$ cat src/rtl/bf16_sub_seq.sv
// Multi-cycle bf16 subtractor (a - b): one-bit-per-cycle alignment and normalisation,
// truncating result, subnormals treated as zero. Flags: [3]=NAN [2]=ZERO [1]=INF [0]=NORM.
module bf16_sub_seq #(
  parameter int EXP_WIDTH  = 8,
  parameter int SIG_WIDTH  = 7,
  parameter int FLAG_WIDTH = 4
) (
  input  logic                              i_clk,
  input  logic                              i_rst,
  input  logic                              i_valid,
  output logic                              o_ready,
  input  logic [EXP_WIDTH+SIG_WIDTH:0]      i_data_a,
  input  logic [EXP_WIDTH+SIG_WIDTH:0]      i_data_b,
  output logic                              o_valid,
  input  logic                              i_ready,
  output logic [EXP_WIDTH+SIG_WIDTH:0]      o_data,
  output logic [FLAG_WIDTH-1:0]             o_flag
);
  localparam int W   = 1 + EXP_WIDTH + SIG_WIDTH;
  localparam int MW  = SIG_WIDTH + 2;
  localparam int SAT = MW + 1;
  localparam int SHW = $clog2(SAT + 1);

  localparam logic [2:0] S_IDLE  = 3'd0;
  localparam logic [2:0] S_PREP  = 3'd1;
  localparam logic [2:0] S_ALIGN = 3'd2;
  localparam logic [2:0] S_ADD   = 3'd3;
  localparam logic [2:0] S_NORM  = 3'd4;
  localparam logic [2:0] S_OUT   = 3'd5;

  localparam logic [FLAG_WIDTH-1:0] F_NAN  = FLAG_WIDTH'(4'b1000);
  localparam logic [FLAG_WIDTH-1:0] F_ZERO = FLAG_WIDTH'(4'b0100);
  localparam logic [FLAG_WIDTH-1:0] F_INF  = FLAG_WIDTH'(4'b0010);
  localparam logic [FLAG_WIDTH-1:0] F_NORM = FLAG_WIDTH'(4'b0001);
  localparam logic [EXP_WIDTH-1:0]  EMAX   = '1;
  localparam logic [W-1:0]          QNAN   = {1'b0, {EXP_WIDTH{1'b1}}, 1'b1, {(SIG_WIDTH-1){1'b0}}};

  logic [2:0]           state;
  logic [W-1:0]         a_q, b_q;
  logic                 sign_r, eff_sub_r;
  logic [EXP_WIDTH-1:0] exp_r;
  logic [MW-1:0]        aug_r, add_r, m_r;
  logic [SHW-1:0]       shift_r;

  logic                 sa, sb;
  logic [EXP_WIDTH-1:0] ea, eb, ediff;
  logic [SIG_WIDTH-1:0] ma, mb;
  logic                 a_nan, b_nan, a_inf, b_inf, a_zero, b_zero, a_big;
  logic [SHW-1:0]       prep_shift;

  assign {sa, ea, ma} = a_q;
  assign {sb, eb, mb} = b_q;
  assign a_nan  = (&ea) && (|ma);
  assign b_nan  = (&eb) && (|mb);
  assign a_inf  = (&ea) && !(|ma);
  assign b_inf  = (&eb) && !(|mb);
  assign a_zero = !(|ea);
  assign b_zero = !(|eb);
  // Magnitude compare on the packed exp/sig field; ties keep a as the augend
  assign a_big  = a_q[W-2:0] >= b_q[W-2:0];
  assign ediff  = a_big ? (ea - eb) : (eb - ea);
  assign prep_shift = (ediff >= EXP_WIDTH'(SAT)) ? SHW'(SAT) : ediff[SHW-1:0];

  assign o_ready = (state == S_IDLE);

  logic                  fin;
  logic [W-1:0]          fin_data;
  logic [FLAG_WIDTH-1:0] fin_flag;
  logic [MW:0]           sum;
  logic [MW-1:0]         sh;
  logic [EXP_WIDTH-1:0]  e_up, e_dn;

  always_comb begin
    fin      = 1'b0;
    fin_data = '0;
    fin_flag = '0;
    sum  = eff_sub_r ? ({1'b0, aug_r} - {1'b0, add_r}) : ({1'b0, aug_r} + {1'b0, add_r});
    sh   = {m_r[MW-2:0], 1'b0};
    e_up = exp_r + 1'b1;
    e_dn = exp_r - 1'b1;
    case (state)
      S_PREP: begin
        fin = 1'b1;
        if (a_nan || b_nan) begin
          fin_data = b_nan ? b_q : a_q;                 fin_flag = F_NAN;
        end else if (a_zero && b_zero) begin
          fin_data = {sa & ~sb, {(W-1){1'b0}}};         fin_flag = F_ZERO;
        end else if (b_zero) begin
          fin_data = a_q;                               fin_flag = F_ZERO;
        end else if (a_zero) begin
          fin_data = {~sb, b_q[W-2:0]};                 fin_flag = F_ZERO;
        end else if (a_inf && b_inf && (sa == sb)) begin
          fin_data = QNAN;                              fin_flag = F_NAN;
        end else if (a_inf) begin
          fin_data = a_q;                               fin_flag = F_INF;
        end else if (b_inf) begin
          fin_data = {~sb, b_q[W-2:0]};                 fin_flag = F_INF;
        end else begin
          fin = 1'b0;
        end
      end
      S_ADD: begin
        fin = 1'b1;
        if (sum[MW]) begin
          if (e_up == EMAX) begin
            fin_data = {sign_r, EMAX, {SIG_WIDTH{1'b0}}}; fin_flag = F_INF;
          end else begin
            fin_data = {sign_r, e_up, sum[MW-1:2]};       fin_flag = F_NORM;
          end
        end else if (sum == '0) begin
          fin_flag = F_ZERO;
        end else if (sum[MW-1]) begin
          fin_data = {sign_r, exp_r, sum[MW-2:1]};        fin_flag = F_NORM;
        end else begin
          fin = 1'b0;
        end
      end
      S_NORM: begin
        fin = 1'b1;
        if (e_dn == '0) begin
          fin_data = {sign_r, {(W-1){1'b0}}};             fin_flag = F_ZERO;
        end else if (sh[MW-1]) begin
          fin_data = {sign_r, e_dn, sh[MW-2:1]};          fin_flag = F_NORM;
        end else begin
          fin = 1'b0;
        end
      end
      default: ;
    endcase
  end

  always_ff @(posedge i_clk) begin
    if (i_rst) begin
      state   <= S_IDLE;
      o_valid <= 1'b0;
      o_data  <= '0;
      o_flag  <= '0;
    end else begin
      case (state)
        S_IDLE: if (i_valid) begin
          a_q   <= i_data_a;
          b_q   <= i_data_b;
          state <= S_PREP;
        end
        S_PREP: begin
          // b's sign is inverted here; everything downstream is an add
          sign_r    <= a_big ? sa : ~sb;
          exp_r     <= a_big ? ea : eb;
          aug_r     <= a_big ? {1'b1, ma, 1'b0} : {1'b1, mb, 1'b0};
          add_r     <= a_big ? {1'b1, mb, 1'b0} : {1'b1, ma, 1'b0};
          eff_sub_r <= (sa == sb);
          shift_r   <= prep_shift;
          state     <= (prep_shift == '0) ? S_ADD : S_ALIGN;
        end
        S_ALIGN: begin
          if (shift_r == SHW'(SAT)) begin
            add_r   <= '0;
            shift_r <= '0;
            state   <= S_ADD;
          end else begin
            add_r   <= add_r >> 1;
            shift_r <= shift_r - 1'b1;
            if (shift_r == SHW'(1)) state <= S_ADD;
          end
        end
        S_ADD: begin
          m_r   <= sum[MW-1:0];
          state <= S_NORM;
        end
        S_NORM: begin
          m_r   <= sh;
          exp_r <= e_dn;
        end
        S_OUT: if (i_ready) begin
          o_valid <= 1'b0;
          state   <= S_IDLE;
        end
        default: state <= S_IDLE;
      endcase
      if (fin) begin
        o_data  <= fin_data;
        o_flag  <= fin_flag;
        o_valid <= 1'b1;
        state   <= S_OUT;
      end
    end
  end
endmodule

$ cat config.mk
export PLATFORM = asap7
export DESIGN_NAME = bf16_sub_seq
export DESIGN_NICKNAME = d
export VERILOG_FILES = /design/src/rtl/bf16_sub_seq.sv
export SDC_FILE = /design/constraint.sdc
export NUM_CORES = 1
export LEC_CHECK = 0
export ABC_AREA = 1
export BUFFER_PORTS_ARGS = -buffer_cell BUFx2_ASAP7_75t_R
export CELL_PAD_IN_SITES_DETAIL_PLACEMENT = 0
export CELL_PAD_IN_SITES_GLOBAL_PLACEMENT = 1
export CORE_ASPECT_RATIO = 1.75
export CORE_MARGIN = 0.75
export CORE_UTILIZATION = 35
export CORNER = TC
export DETAILED_ROUTE_END_ITERATION = 8
export PLACE_DENSITY = 0.74
export SYNTH_ARGS = -nofsm -noshare
export SYNTH_HDL_FRONTEND = slang
export SYNTH_SLANG_ARGS = --single-unit
$ cat constraint.sdc
# times in ps, capacitances in fF
create_clock -name i_clk -period 585 [get_ports i_clk]
set_clock_uncertainty 20 [all_clocks]
set_input_delay 29.25 -clock i_clk [delete_from_list [all_inputs] [get_ports i_clk]]
set_output_delay 29.25 -clock i_clk [all_outputs]
set_load 5 [all_outputs]
# Word level (Yosys, flattened, before mapping)
# Index checks and enable logic that the tools add are counted.
[classes]
reduce_logical = 36
n_eq_ne = 16
bitwise = 4
muxes = 65
add_sub_neg = 7
n_lt_le_gt_ge = 2
[op_table]
columns = ["operator", "n"]
rows = [
  ["2-to-1 mux 16 bit", 13],
  ["case mux 16 bit (3 select lines)", 1],
  ["2-to-1 mux 8 bit", 5],
  ["2-to-1 mux 4 bit", 8],
  ["case mux 8 bit (2 select lines)", 2],
  ["2-to-1 mux 3 bit", 7],
  ["2-to-1 mux 1 bit", 19],
  ["case mux 3 bit (6 select lines)", 1],
  ["case mux 9 bit (2 select lines)", 1],
  ["AND reduction 8 bit", 2],
  ["OR reduction 8 bit", 2],
  ["subtractor 8 bit", 2],
  [">= comparator 15 bit", 1],
  ["2-to-1 mux 15 bit", 1],
  ["OR reduction 7 bit", 2],
  ["case mux 4 bit (3 select lines)", 1],
  ["adder 9 x 9 -> 10 bit", 1],
  ["logical NOT 10 bit", 1],
  ["2-to-1 mux 10 bit", 1],
  ["AND reduction 2 bit", 5],
  ["nonzero test 2 bit", 5],
  ["subtractor 9 x 9 -> 10 bit", 1],
  ["adder 8 x 1 -> 8 bit, second input constant", 1],
  ["equality test 8 bit, second input constant", 1],
  ["other kinds (27)", 46],
]
[word_totals]
regBits = 96
out_inout_bits = 22
in_bits = 36
elab_cells = 144

# Depth between registers and ports, before layout
# Gate-level depths: netlist of the first run.
[depth]
ltp_word = 13
depth_mapped = 20
ltp_nobuf = 18

# Least setup slack after synthesis of the first run
# Ideal clock, no wire load.
[synth_timing]
path_type = "reg2reg"
startpoint = "reg eff_sub_r"
endpoint = "reg o_data[11]"
stages_incl_launch_ff = 21
required_time_ps = 544.0
arrival_time_ps = 524.5
slack_ps = 19.5
setup_time_ps = 21.0
cell_sequence = "DFFHQNx1 -> BUFx10 -> INVx4 -> AOI21x1 -> AO22x1 -> INVx1 -> FAx1 -> FAx1 -> FAx1 -> AND4x1 -> OAI21x1 -> NOR2x1 -> OAI21x1 -> NOR2x1 -> NAND2x2 -> INVx1 -> AOI21x1 -> OAI21x1 -> BUFx4f -> OAI21x1 -> AOI21x1"
[synth_between]
elab_chain_cells = 5
[synth_rtl]
columns = ["element", "line", "source"]
rows = [
  ["start: declaration", "40", "logic sign_r, eff_sub_r;"],
  ["start signal: assignment", "151", "eff_sub_r <= (sa == sb);"],
  ["2-to-1 mux 10 bit *", "77", "sum = eff_sub_r ? ({1'b0, aug_r} - {1'b0, add_r}) : ({1'b0, aug_r} + {1'b0, add_r});"],
  ["logical NOT 10 bit, or another cell as far along", "110", "end else if (sum == '0) begin"],
  ["2-to-1 mux 16 bit or 2-to-1 mux 1 bit (tied branches)", "110", ""],
  ["2-to-1 mux 16 bit or 2-to-1 mux 1 bit (tied branches)", "104", "if (sum[MW]) begin"],
  ["case mux 16 bit (3 select lines) or case mux 1 bit (3 select lines) (tied branches)", "81", "case (state)"],
  ["end signal: assignment", "181", "o_data <= fin_data;"],
  ["end: declaration", "16", "output logic [EXP_WIDTH+SIG_WIDTH:0] o_data,"],
]
# Mark *: on every way between the ends. The rest lies on a longest branch, timed or not.
# A chain may end at the register's enable or synchronous reset.

# Worst setup path after layout of the first run
[layout_timing]
startpoint = "reg add_r[0]"
endpoint = "reg o_data[10]"
[layout_between]
elab_chain_cells = 6
[layout_rtl]
columns = ["element", "line", "source"]
rows = [
  ["start: declaration", "42", "logic [MW-1:0] aug_r, add_r, m_r;"],
  ["start signal: assignment", "150", "add_r <= a_big ? {1'b1, mb, 1'b0} : {1'b1, ma, 1'b0};"],
  ["start signal: assignment", "161", "add_r <= add_r >> 1;"],
  ["adder 9 x 9 -> 10 bit or subtractor 9 x 9 -> 10 bit (tied branches)", "77", ""],
  ["2-to-1 mux 10 bit *", "77", ""],
  ["logical NOT 10 bit, or another cell as far along", "110", ""],
  ["2-to-1 mux 16 bit or 2-to-1 mux 1 bit (tied branches)", "110", ""],
  ["2-to-1 mux 16 bit or 2-to-1 mux 1 bit (tied branches)", "104", ""],
  ["case mux 16 bit (3 select lines) or case mux 1 bit (3 select lines) (tied branches)", "81", ""],
]
# Marked as above.

==> results of run 1 <==
-- Yosys cell counts, drive strengths merged --
cell type,number
BUF,57
AO221,1
DFFHQN,94
AND2,38
AND4,7
AND3,23
OR4,4
AO32,4
XNOR2,4
OA211,4
INV,154
AOI211,1
NOR2,140
NOR3,7
NAND2,125
OA22,1
AOI221,2
OAI21,89
OAI22,2
MAJ,1
AOI21,74
FA,3
XOR2,22
OA21,38
AND5,2
NAND3,17
OR3,15
AOI22,23
OR2,1
AO22,4
AO21,131
-- path summary, 6_finish.rpt --
path | startpoint | to | slack (ps) | cells after the start
min reg2reg | sign_r | sign_r | 32 | 1
max | add_r[0] | o_data[10] | 11 | 18
max reg2reg | add_r[0] | o_data[10] | 11 | 18
min | i_data_a[9] | a_q[9] | 4 | 4
-- kinds of logic after synthesis --
logic type,Yosys count,share of synthesized area
buffers and inverters,211,0.0982
adders and majority gates,4,0.00610
DFF,94,0.225
AOI/OAI and AO/OA,374,0.331
and+or+nand+nor,379,0.306
xor gates and xnor gates,26,0.0342
-- critical path, delay by kind of cell (launching register included) --
family          cells  cell delay [ps]
simple gates        4               97
flops               1               66
compound gates      7              144
buf+inv             4               93
fa+ha+maj           3              135
-- routing by layer --
metal | global-route usage | vias to the layer above | wire (um)
M6 | 0 | 0 | 0
M4 | 0.0107 | 33 | 95
M1 | - | 3814 | -
M5 | 0.0191 | 0 | 44
M3 | 0.208 | 223 | 1610
M2 | 0.162 | 5003 | 986
M7 | 0 | - | 0
-- cell type report --
type	instances	area, um^2
fillers	1801	208
multi-input cells	783	82.5
flip-flops and latches	94	27.4
repair buffers	172	13.3
inverters	154	6.93
well taps	182	5.31
clock buffers	13	2.49
clock inverters	3	0.744
-- metrics by stage --
| stage | utilization | hold slack, ps | TNS (ps) | cell area (um^2) | cells |
|---|---|---|---|---|---|
| after floorplan | - | 17.5 | 0 | 122 | 1088 |
| after global placement | 0.371 | 31.6 | 0 | 128 | 1292 |
| after detailed placement | 0.371 | 32.3 | 0 | 128 | 1292 |
| after CTS | 0.398 | 0.0134 | 0 | 138 | 1393 |
| after global routing | 0.401 | 0.479 | -15.5 | 139 | 1401 |
| final | 0.401 | 3.68 | 0 | 139 | 1401 |
-- sequential cells by signal, indices dropped and copies added (netlist names), 3 cells and up --
register,count
b_q,16
o_flag,4
o_data,16
a_q,16
m_r,8
exp_r,8
state,3
add_r,9
shift_r,4
aug_r,7
-- repair_timing --
action,4_1_cts,5_1_grt
hold buffers,85,0
setup endpoints to repair,0,13
setup buffers,0,8
endpoints found under the hold margin,43,0
==> results.toml, run 1 <==
[outcome]
status = "finished, final reports clean"

[clock_network]
htreeDepth = 3
numClockSinks = 94
cts_max_path_buffers = 2
cts_root_buf = "BUFx8"
cts_tree = "built"
insertion_delay_ps = 59
ctsResizeCount = 0
numCtsBuffers = 9
clkSlewWorstSetupHoldPaths_ps = 20

[sta]
relSlewSlack = 0.554
fmax_mhz = 1740
period_minus_slack_ps = 574
worst_slew_pin_slew_ps = 143
finalMaxSlewViolations = 0
hold_violations = 0
setup_viol_count_final = 0
min_period_over_period = 0.981
rsz0062_at_grt = "yes"
layout_setup_ws_ps = 11.4

[cells_and_area]
syn2layout_area_growth_pct = 13.8
layout_common_cells = "145 x INVx1, 143 x BUFx2, 130 x AO21x1"
layout_commonest_cell = "INVx1"
layout-drive-gt1-share = 0.281
nNetsFinal = 1253
antennaDiodeCount = 0

[floorplanning]
ioPinCount = 58
die-area_um2 = 409
fp.coreArea_um2 = 346
die_y_um = 26.2
start_util = 0.352
num_rows = 91
die_width_um = 15.6

[synthesis]
synth_top_area_cell = "DFFHQNx1"
synthCells = 1088
syn-cell-area_um2 = 122
synth_area_leaders = "DFFHQNx1 22%, AO21x1 9.3%, NOR2x1 8.8%"
yosysTopAreaCellShare = 0.225
ys_types = 45
syn_nets = 1127
ys_seq_area_frac = 0.225
syn_avg_cell_area_um2 = 0.112
yosysWarnings = 1
synth_seq_cells = 94

[place]
place_hpwl_mm = 2.26
place_congestion = 0.559
place_ws_ps = 1.11
portBuffers = 57

[worst_setup_path]
crit_arrival_ps = 597
cp_slowest_cell = "DFFHQNx1"
cp-end-kind = "flop"
crit_chain = "INVx1, NAND2x1, AO22x1, INVx1, FAx1, FAx1, FAx1, INVx1, OAI21x1, AOI21x1, AOI21x1, OAI21x1, BUFx3, NOR2x2, NOR2x2, OAI21x1, NOR2x1, AOI21x1"
crit_type = "reg2reg"
cpPeakStageDelay_ps = 66
crit_fanout = 11
critPathLaunchType = "flop"
crit_required_ps = 608

[drt]
drc_errors = 0
drt_iter0_drc = 109
vias_per_cell = 6.48
vias = 9073
ant_nets = 0
first_pass_iters = 3
wl_mm = 2.73
wl_per_cell_um = 1.95

[min_path]
hold_class = "in2reg"

[global_route]
grt_overflow = 0
grt_pass1_wl_mm = 4.35
grt_usage = 0.0841
grt_max_degree = 32
grt_pass1_vias = 8752

[job]
maxCapViolations = 0
Power of run 1 is left out: the tool's default activity adds up to more than one toggle a clock period on the data nets, which glitch-free logic cannot reach.
==> inputs of run 2 (changes only) <==
Settings changed: CORE_UTILIZATION 35 to 48, PLACE_DENSITY 0.74 to 0.93, RECOVER_POWER set to 100.
==> run 2 against run 1 <==
Sequential share of layout area rose by 0.20 points. Flip-flop and latch count did not move. Maximum frequency rose by 1.9%. Critical path type unchanged.
==> results.toml, run 2 (same netlist as run 1, synthesis figures left out) <==
[drt]
vias_per_cell = 6.65
wl_per_cell_um = 1.91
highest_layer = "M5"
wl_m2_um = 898
route.m4.wl_um = 128
drt_iter0_drc = 186
wl_m3_mm = 1.57
drc_errors = 0
wl_mm = 2.64
ant_nets = 0
vias = 9228
first_pass_iters = 3

[cells_and_area]
biggestRegsByFlops = "a_q x16, b_q x16, o_data x16"
layout-drive-gt1-share = 0.289
layout_commonest_cell = "BUFx2"
layout_common_cells = "165 x BUFx2, 145 x INVx1, 130 x AO21x1"
nNetsFinal = 1267
design_area_um2 = 137
antennaDiodeCount = 0
syn2layout_area_growth_pct = 12.7
nFillCells = 1363
fin_util = 0.551

[clock_network]
numClockSinks = 94
clkSlewWorstSetupHoldPaths_ps = 27
cts_root_buf = "BUFx4"
cts_max_path_buffers = 2
cts_tree = "built"
insertion_delay_ps = 71
numCtsBuffers = 9
htreeDepth = 3

[outcome]
status = "finished, final reports clean"

[floorplanning]
die_y_um = 22.6
fp.coreArea_um2 = 249
num_rows = 77
ioPinCount = 58
die_width_um = 13.5
start_util = 0.489
die-area_um2 = 306

[global_route]
grt_max_degree = 65
grt_usage = 0.110
grt_pass1_vias = 8807
grt_pass1_wl_mm = 4.24
grt_overflow = 0

[sta]
finalMaxSlewViolations = 0
worst_slew_pin_slew_ps = 295
period_minus_slack_ps = 563
tns_ps = 0
setup_viol_count_final = 0
relSlewSlack = 0.0768
whs_ps = 7.30
fmax_mhz = 1780
rsz0062_at_grt = "yes"
hold_violations = 0
min_period_over_period = 0.963

[place]
placedInstanceArea_um2 = 127
portBuffers = 57
place_hpwl_mm = 2.09
place_congestion = 0.569

[worst_setup_path]
timing.rr.start = "add_r[1]"
cp-end-kind = "flop"
crit_fanout = 4
crit_type = "reg2reg"
crit_required_ps = 622
r2r_end = "o_data[0]"
crit_arrival_ps = 600
reg2regPathDepth = 19
critPathLaunchType = "flop"
critPathLaunch = "add_r[1]"
rrSetupSlack_ps = 22

[min_path]
hold_end = "b_q[14]"
hp-start = "i_data_b[14]"
hold_class = "in2reg"
holdPathStages = 5

[job]
maxCapViolations = 0
[run 2: changes by cell type in the layout (fill, tap and decap cells not counted), sizes merged]
cell | before | now
BUF | 185 | 201
CKINVDC | 2 | 0
[run 2: critical path, cell delays in order (launching register included)]
cell and delay (ps):
DFFHQNx1 69, INVx1 22, NAND2x1 16, AO22x1 31, INVx1 15, FAx1 33, FAx1 94, INVx1 30
AND4x1 37, OAI21x1 14, NOR2x1 14, OAI21x1 13, NOR2x1 18, NAND2x2 15, INVx1 14, AOI21x1 13
OAI21x1 17, BUFx3 31, OAI21x1 12, AOI21x1 18
[run 2: stage by stage]
stage	setup slack, ps	std cells
after detailed placement	-2.32	1260
after floorplan	19.5	1088
final	21.8	1387
after CTS	1.07	1381
after global placement	9.24	1260
after global routing	-4.20	1387
[run 2: layout make-up]
class / instances / area [um^2] / share of cell area
clock buffers: 15 / 1.71 / 0.0124
clock inverters: 1 / 0.102 / 0.000743
inverters: 154 / 6.91 / 0.0503
multi-input cells: 783 / 82.5 / 0.601
flip-flops and latches: 94 / 27.4 / 0.200
well taps: 154 / 4.49 / 0.0327
repair buffers: 186 / 14.2 / 0.103
[run 2: how the worst max path moves through the flow]
stage | endpoint | slack (ps) | cells after the start
floorplan | o_data[11] | 19 | 20
global placement | o_flag[0] | 9 | 17
detailed placement | o_flag[0] | -2 | 17
CTS | o_flag[3] | 1 | 18
global route | o_data[10] | -4 | 17
finish | o_data[0] | 22 | 19
[run 2: what timing repair did]
item	CTS	global route
setup buffers	2	6
hold buffers	103	0
endpoints found under the setup margin	2	21
pin swaps	0	2
gates resized for setup	0	2
endpoints found under the hold margin	44	0
[run 2: per-layer routing]
metal | up-vias | global-route usage
M7 | - | 0
M1 | 3842 | -
M2 | 5037 | 0.209
M6 | 0 | 0
M5 | 0 | 0.0267
M4 | 32 | 0.0173
M3 | 317 | 0.271
Power of run 2 is left out for the same reason.
